--- config.mk ---
export PLATFORM = ihp-sg13g2
export DESIGN_NAME = off_chip_link_credit
export DESIGN_NICKNAME = d
export VERILOG_FILES = /design/src/rtl/off_chip_link_credit.sv
export SDC_FILE = /design/constraint.sdc
export NUM_CORES = 1
export LEC_CHECK = 0
export ABC_AREA = 1
export BUFFER_PORTS_ARGS = -buffer_cell sg13g2_buf_2
export CAP_MARGIN = 10
export CELL_PAD_IN_SITES_DETAIL_PLACEMENT = 0
export CELL_PAD_IN_SITES_GLOBAL_PLACEMENT = 1
export CORE_AREA = 30 30 145 171
export DETAILED_ROUTE_END_ITERATION = 10
export DIE_AREA = 0 0 175 201
export GPL_TIMING_DRIVEN = 1
export PLACE_DENSITY_LB_ADDON = 0.08
export SLEW_MARGIN = 25
export SYNTH_ARGS = -nofsm -noshare
export SYNTH_HDL_FRONTEND = slang
export SYNTH_SLANG_ARGS = --single-unit
export TNS_END_PERCENT = 10
--- constraint.sdc ---
create_clock -name clk -period 1.11 [get_ports clk]
set_input_delay 0.1665 -clock clk [delete_from_list [all_inputs] [get_ports clk]]
set_output_delay 0.1665 -clock clk [all_outputs]
set_load 0.05 [all_outputs]
--- src/rtl/off_chip_link_credit.sv ---
// Off-chip link model: words are serialised into LINK_W beats, carried through a
// credit-controlled link FIFO and reassembled into words on the receive side.
module off_chip_link_credit #(
   parameter int DATA_W  = 8,
   parameter int LINK_W  = 4,
   parameter int DEPTH   = 8,
   parameter int CREDITS = DEPTH,
   localparam int CNT_W  = $clog2(DEPTH + 1)
) (
   input  logic              clk,
   input  logic              rst,
   input  logic [DATA_W-1:0] in_data,
   input  logic              in_valid,
   output logic              in_ready,
   output logic [DATA_W-1:0] out_data,
   output logic              out_valid,
   input  logic              out_ready,
   output logic [CNT_W-1:0]  credit_cnt,
   output logic [CNT_W-1:0]  fifo_level,
   output logic              overflow_err
);

   localparam int BEATS = DATA_W / LINK_W;
   localparam int IDX_W = (BEATS > 1) ? $clog2(BEATS) : 1;
   localparam int PTR_W = $clog2(DEPTH);
   localparam logic [IDX_W-1:0] LAST_IDX  = IDX_W'(BEATS - 1);
   localparam logic [CNT_W-1:0] CRED_INIT = CNT_W'(CREDITS);
   localparam logic [CNT_W-1:0] DEPTH_C   = CNT_W'(DEPTH);

   typedef enum logic {IDLE, SEND} tx_state_t;

   tx_state_t          state_q;
   logic [DATA_W-1:0]  word_q;
   logic [IDX_W-1:0]   idx_q;

   logic [CNT_W-1:0]   credit_q, credit_d;
   logic               ret_q;

   logic [LINK_W-1:0]  mem_q [DEPTH];
   logic [PTR_W-1:0]   wr_ptr_q, rd_ptr_q;
   logic [CNT_W-1:0]   level_q, level_d;
   logic               ovf_q;

   logic [DATA_W-1:0]  asm_q, asm_d;
   logic [IDX_W-1:0]   rx_idx_q, rx_idx_d;
   logic [DATA_W-1:0]  out_data_q, out_data_d;
   logic               out_valid_q, out_valid_d;

   logic               tx_wr, tx_last, hs;
   logic [LINK_W-1:0]  tx_beat, rd_beat;
   logic               full, empty, pop, push;

   // ---------------- transmit side ----------------
   assign tx_wr    = (state_q == SEND) && (credit_q != '0);
   assign tx_last  = (idx_q == LAST_IDX);
   assign in_ready = !rst && ((state_q == IDLE) || (tx_wr && tx_last));
   assign hs       = in_valid && in_ready;
   assign tx_beat  = word_q[idx_q*LINK_W +: LINK_W];

   always_ff @(posedge clk) begin
      if (rst) begin
         state_q <= IDLE;
         word_q  <= '0;
         idx_q   <= '0;
      end else begin
         case (state_q)
            IDLE: begin
               if (hs) begin
                  word_q  <= in_data;
                  idx_q   <= '0;
                  state_q <= SEND;
               end
            end
            SEND: begin
               if (tx_wr) begin
                  if (tx_last) begin
                     idx_q <= '0;
                     // A handshake on the last beat keeps the link busy with no bubble.
                     if (hs) word_q <= in_data;
                     else    state_q <= IDLE;
                  end else begin
                     idx_q <= idx_q + 1'b1;
                  end
               end
            end
            default: state_q <= IDLE;
         endcase
      end
   end

   // ---------------- credits ----------------
   always_comb begin
      credit_d = credit_q;
      if (tx_wr && !ret_q)
         credit_d = credit_q - CNT_W'(1);
      else if (!tx_wr && ret_q && (credit_q < CRED_INIT))
         credit_d = credit_q + CNT_W'(1);
   end

   always_ff @(posedge clk) begin
      if (rst) begin
         credit_q <= CRED_INIT;
         ret_q    <= 1'b0;
      end else begin
         credit_q <= credit_d;
         ret_q    <= pop;
      end
   end

   // ---------------- link FIFO ----------------
   assign full    = (level_q == DEPTH_C);
   assign empty   = (level_q == '0);
   assign rd_beat = mem_q[rd_ptr_q];
   assign pop     = !empty && !(out_valid_q && !out_ready);
   assign push    = tx_wr && (!full || pop);

   always_comb begin
      level_d = level_q;
      if (push && !pop)
         level_d = level_q + CNT_W'(1);
      else if (pop && !push)
         level_d = level_q - CNT_W'(1);
   end

   always_ff @(posedge clk) begin
      if (push) mem_q[wr_ptr_q] <= tx_beat;
   end

   always_ff @(posedge clk) begin
      if (rst) begin
         wr_ptr_q <= '0;
         rd_ptr_q <= '0;
         level_q  <= '0;
         ovf_q    <= 1'b0;
      end else begin
         if (push) wr_ptr_q <= wr_ptr_q + 1'b1;
         if (pop)  rd_ptr_q <= rd_ptr_q + 1'b1;
         level_q <= level_d;
         if (tx_wr && full && !pop) ovf_q <= 1'b1;
      end
   end

   // ---------------- receive side ----------------
   always_comb begin
      asm_d       = asm_q;
      rx_idx_d    = rx_idx_q;
      out_data_d  = out_data_q;
      out_valid_d = out_valid_q;
      if (out_valid_q && out_ready) out_valid_d = 1'b0;
      if (pop) begin
         asm_d[rx_idx_q*LINK_W +: LINK_W] = rd_beat;
         if (rx_idx_q == LAST_IDX) begin
            rx_idx_d    = '0;
            out_data_d  = asm_d;
            out_valid_d = 1'b1;
         end else begin
            rx_idx_d = rx_idx_q + 1'b1;
         end
      end
   end

   always_ff @(posedge clk) begin
      if (rst) begin
         asm_q       <= '0;
         rx_idx_q    <= '0;
         out_data_q  <= '0;
         out_valid_q <= 1'b0;
      end else begin
         asm_q       <= asm_d;
         rx_idx_q    <= rx_idx_d;
         out_data_q  <= out_data_d;
         out_valid_q <= out_valid_d;
      end
   end

   assign out_data     = out_data_q;
   assign out_valid    = out_valid_q;
   assign credit_cnt   = credit_q;
   assign fifo_level   = level_q;
   assign overflow_err = ovf_q;

endmodule

==> results.yml, run 1 <==
outcome:
  status: "finished, violations left"
  violations: "fanout limit"
cts:
  cts-root-buf: "buf_8"
  cts_inserted_buffers: 17
  cts_tree: "done"
  clkTransAtPathRegs_ns: 0.03
  cts.sinks: 75
  clk_latency_ns: 0.29
  clockBufferDepth: 2
  htree_levels: 4
sta:
  rsz0062_at_grt: "yes"
  worst_hold_slack_ns: 0.0426
  max_slew_margin: 0.918
  max_freq_mhz: 921
  period_minus_slack_ns: 1.09
  clock_skew_ns: 0.00700
  maxSlewViolCount: 0
  worstMarginPinSlew_ns: 0.206
  finalSetupTns_ns: 0
  final.period_utilization: 0.978
  drv_fanout: 1
  hold_viol: 0
  setup_violations: 0
place:
  dp.cells: 554
  numPortBuffers: 30
  place_congestion: 0.500
  hpwl_mm: 9.48
  dpl_cell_area_mm2: 0.00775
power:
  p_leak_nw: 505
  p_int_w: 0.00751
  switching_power_w: 0.00260
  p_clk_frac: 0.316
  p_seq_frac: 0.454
  comb_power_share: 0.230
  powerDensity_mw_per_mm2: 1160
  ir_worst_vdd_v: 0.00930
  p_sw_frac: 0.257
yosys:
  synth-simple-area-share: 0.173
  yosysSeqAreaShare: 0.566
  yosysUniqueCellTypes: 24
  synth_comb_area_leader: "compound AO/OA/AOI/OAI gates"
  yosysWarnings: 1
  synth_xor_area_frac: 0.00894
  netlist_area_mm2: 0.00650
  synth-compound-area-share: 0.185
  syn-instance-count: 414
  synth_mux_area_frac: 0
  syn_avg_cell_area_um2: 15.7
  synth_seq_cells: 75
detailed_routing:
  post-route-drc-count: 0
  routed_wl_mm: 12.2
  avgRoutedWirePerCell_um: 20.6
  drtIter0Drc: 112
  dr.pass1.iters: 4
  postRouteAntennaNets: 0
  via_count: 3032
  viasPerCell: 5.14
cells_and_area:
  stdcell_count: 590
  register_area_mm2: 0.00369
  final_cell_mix: "tiehi, o21ai_1, dfrbpq_1"
  layout-drive-gt1-share: 0.195
  fillers: 932
  stdcell_area_mm2: 0.00869
  syn2layout_area_growth_pct: 33.8
  fin_nets: 589
  final_common_cell: "tiehi"
  fin_util: 0.542
  antenna_cells: 0
  multi_input_area_mm2: 0.00243
worst_setup_path:
  path_max_fanout: 6
  start_kind: "register"
  end_kind: "register"
  crit_arrival_ns: 1.25
  slowest_stage: "dfrbpq_2"
  ff2ff_setup_slack_ns: 0.02
  crit_path_max_incr_delay_ns: 0.19
  required_ns: 1.27
  worstPathCellList: "nor3_2 -> a21oi_2 -> nor2_2 -> inv_1 -> nand2_1 -> nand2_1 -> nand2_1 -> nand3_1 -> a21oi_1"
  cpMostUsedCell: "nand2_1"
  critPathKind: "reg -> reg"
job:
  max-cap-violations: 0
die:
  row_count: 37
  taps: 0
  initial_core_util: 0.405
  die-area_mm2: 0.0352
  die_h_um: 201
  io_pins: 31
  coreArea_mm2: 0.0160
  die_w_um: 175
global_route:
  gr-usage-all-layers: 0.0494
  grt_pass1_wl_mm: 19.3
  antenna_found_initial: 0
  overflow: 0
  grt_pass1_vias: 3112
  grt_max_degree: 17
worst_hold_path:
  holdCritPathClass: "in -> reg"
## flip-flops by register name (all words and copies together) (netlist names), 3 cells and up, named ones only
register	count
wr_ptr_q	3
credit_cnt	4
fifo_level	4
rd_ptr_q	3
mem_q	32
word_q	8
asm_q	4
out_data	8
## metal layers
layer   vias to the layer above  track usage  wire length [um]  part of all wire
Metal1                     1692            -                 -                 -
Metal2                     1294        0.132              7000              0.58
Metal3                       46       0.0728              4870              0.40
Metal4                        0            0               300             0.025
Metal5                        -            0                 0                 0
## Yosys cell counts, drive strengths merged
cell type | number | area (um2)
a221oi | 1 | 14.5
inv | 56 | 308
buf | 15 | 123
o21ai | 71 | 644
nor3 | 8 | 94.3
a21o | 4 | 50.8
dfrbpq | 75 | 3670
a21oi | 52 | 494
or2 | 1 | 9.07
nor2b | 4 | 39.9
tiehi | 1 | 7.26
nor2 | 31 | 240
nand3 | 23 | 209
nand2 | 56 | 417
xnor2 | 4 | 58.1
nand2b | 10 | 90.7
nand4 | 2 | 21.8
## critical path: cells and delay by family, from the launching register on
kind            cells  cell delay [ns]
compound gates      2             0.20
buf+inv             1             0.07
flops               1             0.19
simple gates        6             0.49
## metrics by stage
step           power, W  worst slack (ns)
4_1_cts          0.0102           0.00219
2_1_floorplan   0.00604           -0.0686
5_1_grt          0.0106           -0.0535
3_5_place_dp    0.00691           -0.0134
6_report         0.0101            0.0240
3_3_place_gp    0.00687            0.0288
## cell families after synthesis
family | Yosys count
AND/OR/NAND/NOR | 135
AO/OA/AOI/OAI | 128
flip-flops | 75
XOR/XNOR | 4
buffers and inverters | 71
other | 1
## power by group through the flow
| stage | combinational, W | clock [W] | sequential, W |
|---|---|---|---|
| 3_3_place_gp | 0.00225 | 0 | 0.00462 |
| 2_1_floorplan | 0.00110 | 0 | 0.00494 |
| 3_5_place_dp | 0.00228 | 0 | 0.00462 |
| 6_report | 0.00232 | 0.00320 | 0.00459 |
| 4_1_cts | 0.00231 | 0.00327 | 0.00459 |
| 5_1_grt | 0.00259 | 0.00338 | 0.00464 |
## layout make-up
type                    instances  area share
flip-flops and latches         75       0.425
multi-input cells             267       0.280
repair buffers                 85      0.0991
clock buffers                  27      0.0946
tie cells                      75      0.0626
inverters                      56      0.0361
clock inverters                 5     0.00313
## final timing paths
path / from / to / depth (start not counted)
min: in_data[7] / word_q[7]$_SDFFE_PP0P_ / 3
max: fifo_level[2]$_SDFFE_PP0P_ / fifo_level[1]$_SDFFE_PP0P_ / 9
min reg2reg: rd_ptr_q[2]$_SDFFE_PP0P_ / register / 1
max reg2reg: fifo_level[2]$_SDFFE_PP0P_ / fifo_level[1]$_SDFFE_PP0P_ / 9
## timing repair
action	in CTS	in global routing
gates resized for setup	4	16
hold buffers	0	0
setup buffers	3	2
pin swaps	5	5
cloned	0	0
endpoints found under the setup margin	2	47
No activity file was read; power rests on OpenSTA's default activity.
==> inputs of run 2 (changes only) <==
--- a/config.mk
+++ b/config.mk
@@ -10,9 +10,9 @@
 export CAP_MARGIN = 10
 export CELL_PAD_IN_SITES_DETAIL_PLACEMENT = 0
 export CELL_PAD_IN_SITES_GLOBAL_PLACEMENT = 1
-export CORE_AREA = 30 30 145 171
+export CORE_AREA = 20 20 135 161
 export DETAILED_ROUTE_END_ITERATION = 10
-export DIE_AREA = 0 0 175 201
+export DIE_AREA = 0 0 155 181
 export GPL_TIMING_DRIVEN = 1
 export PLACE_DENSITY_LB_ADDON = 0.08
 export SLEW_MARGIN = 25
==> constraint.sdc (replaced) <==
create_clock -name clk -period 1.11 [get_ports clk]
set_input_delay 0.222 -clock clk [delete_from_list [all_inputs] [get_ports clk]]
set_output_delay 0.222 -clock clk [all_outputs]
set_load 0.05 [all_outputs]
==> run 2 against run 1 <==
Effect of this change: the run ends with fanout limit, setup timing unresolved; largest cell class unchanged; register-to-register slack got worse by 0.06 ns; setup slack lost 0.060 ns; critical endpoint is now mem_q[3][0]$_DFFE_PP_; cell count rose by 2.5%.
==> results.yml, run 2 (synthesis results as in run 1) <==
outcome:
  status: "finished, violations left"
  violations: "fanout limit, setup timing"
sta:
  max_slew_margin: 0.906
  worstMarginPinSlew_ns: 0.236
  clock_skew_ns: 0.00711
  max_freq_mhz: 873
  drv_fanout: 1
  setup_violations: 24
  worst_hold_slack_ns: 0.0603
  final.period_utilization: 1.03
  maxSlewViolCount: 0
  period_minus_slack_ns: 1.15
  hold_viol: 0
  fin_ws_ns: -0.0358
  rsz0062_at_grt: "yes"
power:
  p_leak_nw: 487
  powerDensity_mw_per_mm2: 1040
  ir_worst_vdd_v: 0.0128
die:
  io_pins: 31
  coreArea_mm2: 0.0156
  die_w_um: 155
  row_count: 36
  initial_core_util: 0.416
  die_h_um: 181
  die-area_mm2: 0.0281
  taps: 0
detailed_routing:
  drtIter0Drc: 111
  viasPerCell: 4.98
  post-route-drc-count: 0
  dr.pass1.iters: 4
  routed_wl_mm: 12.0
  avgRoutedWirePerCell_um: 19.8
  via_count: 3012
  postRouteAntennaNets: 0
worst_setup_path:
  required_ns: 1.31
  path_max_fanout: 8
  cpMostUsedCell: "buf_1"
  r2r_cells: 10
  path_buf_inv: 4
  crit_path_max_incr_delay_ns: 0.20
  critPathKind: "reg -> reg"
  path_delay_family: "buffers and inverters"
  worstPathCellList: "nor2_2 -> buf_1 -> a21oi_2 -> nand2_2 -> buf_1 -> buf_2 -> nor3_2 -> buf_8 -> nand2_1 -> o21ai_1"
  crit_arrival_ns: 1.35
  end_kind: "register"
  start_kind: "register"
  reg2reg_from: "credit_cnt[3]$_SDFFE_PP1P_"
  r2r-end: "mem_q[3][0]$_DFFE_PP_"
  slowest_stage: "dfrbpq_2"
  ff2ff_setup_slack_ns: -0.04
worst_hold_path:
  hold_depth: 3
  hold-path-endpoint: "word_q[3]$_SDFFE_PP0P_"
  holdCritPathClass: "in -> reg"
  hp-start: "in_data[3]"
cts:
  cts_tree: "done"
  ctsHoldBuffers: 0
  clockBufferDepth: 2
  cts.sinks: 75
  cts-root-buf: "buf_4"
  clk_latency_ns: 0.33
  clkTransAtPathRegs_ns: 0.03
  htree_levels: 4
  cts_inserted_buffers: 17
place:
  place_congestion: 0.494
  numPortBuffers: 30
  hpwl_mm: 9.41
  dpl_cell_area_mm2: 0.00786
cells_and_area:
  fillers: 902
  stdcell_area_mm2: 0.00849
  multi_input_area_mm2: 0.00244
  register_area_mm2: 0.00369
  final_common_cell: "tiehi"
  layout-drive-gt1-share: 0.190
  final_cell_mix: "tiehi, o21ai_1, dfrbpq_1"
  antenna_cells: 0
  largest_reg_flops: 32
  top_register: "mem_q"
  fin_nets: 604
  syn2layout_area_growth_pct: 30.6
job:
  max-cap-violations: 0
global_route:
  gr-usage-all-layers: 0.0613
  grt_max_degree: 17
  grt_pass1_vias: 3133
  overflow: 0
  grt_pass1_wl_mm: 19.1
  antenna_found_initial: 0
## run 2: cell types whose count changed in the layout (fill, tap and decap cells not counted), sizes merged
| cell | previous run | this run |
|---|---|---|
| buf | 112 | 127 |
## run 2: area by class of cell
type | instances | area share
clock buffers | 27 | 0.0547
tie cells | 75 | 0.0641
clock inverters | 5 | 0.00321
flip-flops and latches | 75 | 0.435
repair buffers | 100 | 0.119
inverters | 56 | 0.0368
multi-input cells | 267 | 0.287
## run 2: tightest hold or removal path, stage by stage
cell and delay [ns]:
buf_2 0.06, inv_1 0.03, o21ai_1 0.05
## run 2: power breakdown
part / switching (W) / internal, W / total, W
registers: 0.000203 / 0.00438 / 0.00458
logic: 0.00145 / 0.000869 / 0.00232
clock network: 0.000731 / 0.00120 / 0.00193
total: 0.00239 / 0.00644 / 0.00883
## run 2: worst max path at each step
stage          slack [ns]  cells past startpoint                    endpoint                       start
2_1_floorplan       -0.07                      9  fifo_level[3]$_SDFFE_PP0P_  credit_cnt[1]$_SDFFE_PP0P_
3_3_place_gp        -0.03                     10       mem_q[2][0]$_DFFE_PP_                   out_ready
3_5_place_dp        -0.08                     13  fifo_level[1]$_SDFFE_PP0P_                   out_ready
4_1_cts             -0.04                      5                    in_ready  credit_cnt[3]$_SDFFE_PP1P_
5_1_grt             -0.13                     10  fifo_level[3]$_SDFFE_PP0P_  credit_cnt[0]$_SDFFE_PP0P_
6_report            -0.04                     10       mem_q[3][0]$_DFFE_PP_  credit_cnt[3]$_SDFFE_PP1P_
## run 2: per-layer routing
metal / part of all wire / wire length, um / vias to the layer above / global-route usage
Metal5: 0.0015 / 18 / - / 0
Metal4: 0.031 / 372 / 3 / 0
Metal3: 0.38 / 4550 / 46 / 0.0870
Metal2: 0.59 / 7050 / 1243 / 0.167
Metal1: - / - / 1720 / -
## run 2: timing repair
action / in CTS / in global routing
setup buffers: 3 / 4
pin swaps: 6 / 5
gates resized for setup: 11 / 11
setup endpoints to repair: 3 / 52
## run 2: metrics by stage
| stage | total power (W) | setup WS [ns] | setup TNS (ns) | utilization | cells |
|---|---|---|---|---|---|
| 5_1_grt | 0.00931 | -0.133 | -3.42 | 0.544 | 605 |
| 4_1_cts | 0.00890 | -0.0398 | -0.444 | 0.539 | 601 |
| 6_report | 0.00883 | -0.0358 | -0.292 | 0.544 | 605 |
| 2_1_floorplan | 0.00604 | -0.0686 | -0.865 | - | 488 |
| 3_3_place_gp | 0.00688 | -0.0346 | -0.267 | 0.503 | 567 |
| 3_5_place_dp | 0.00691 | -0.0761 | -0.643 | 0.503 | 567 |
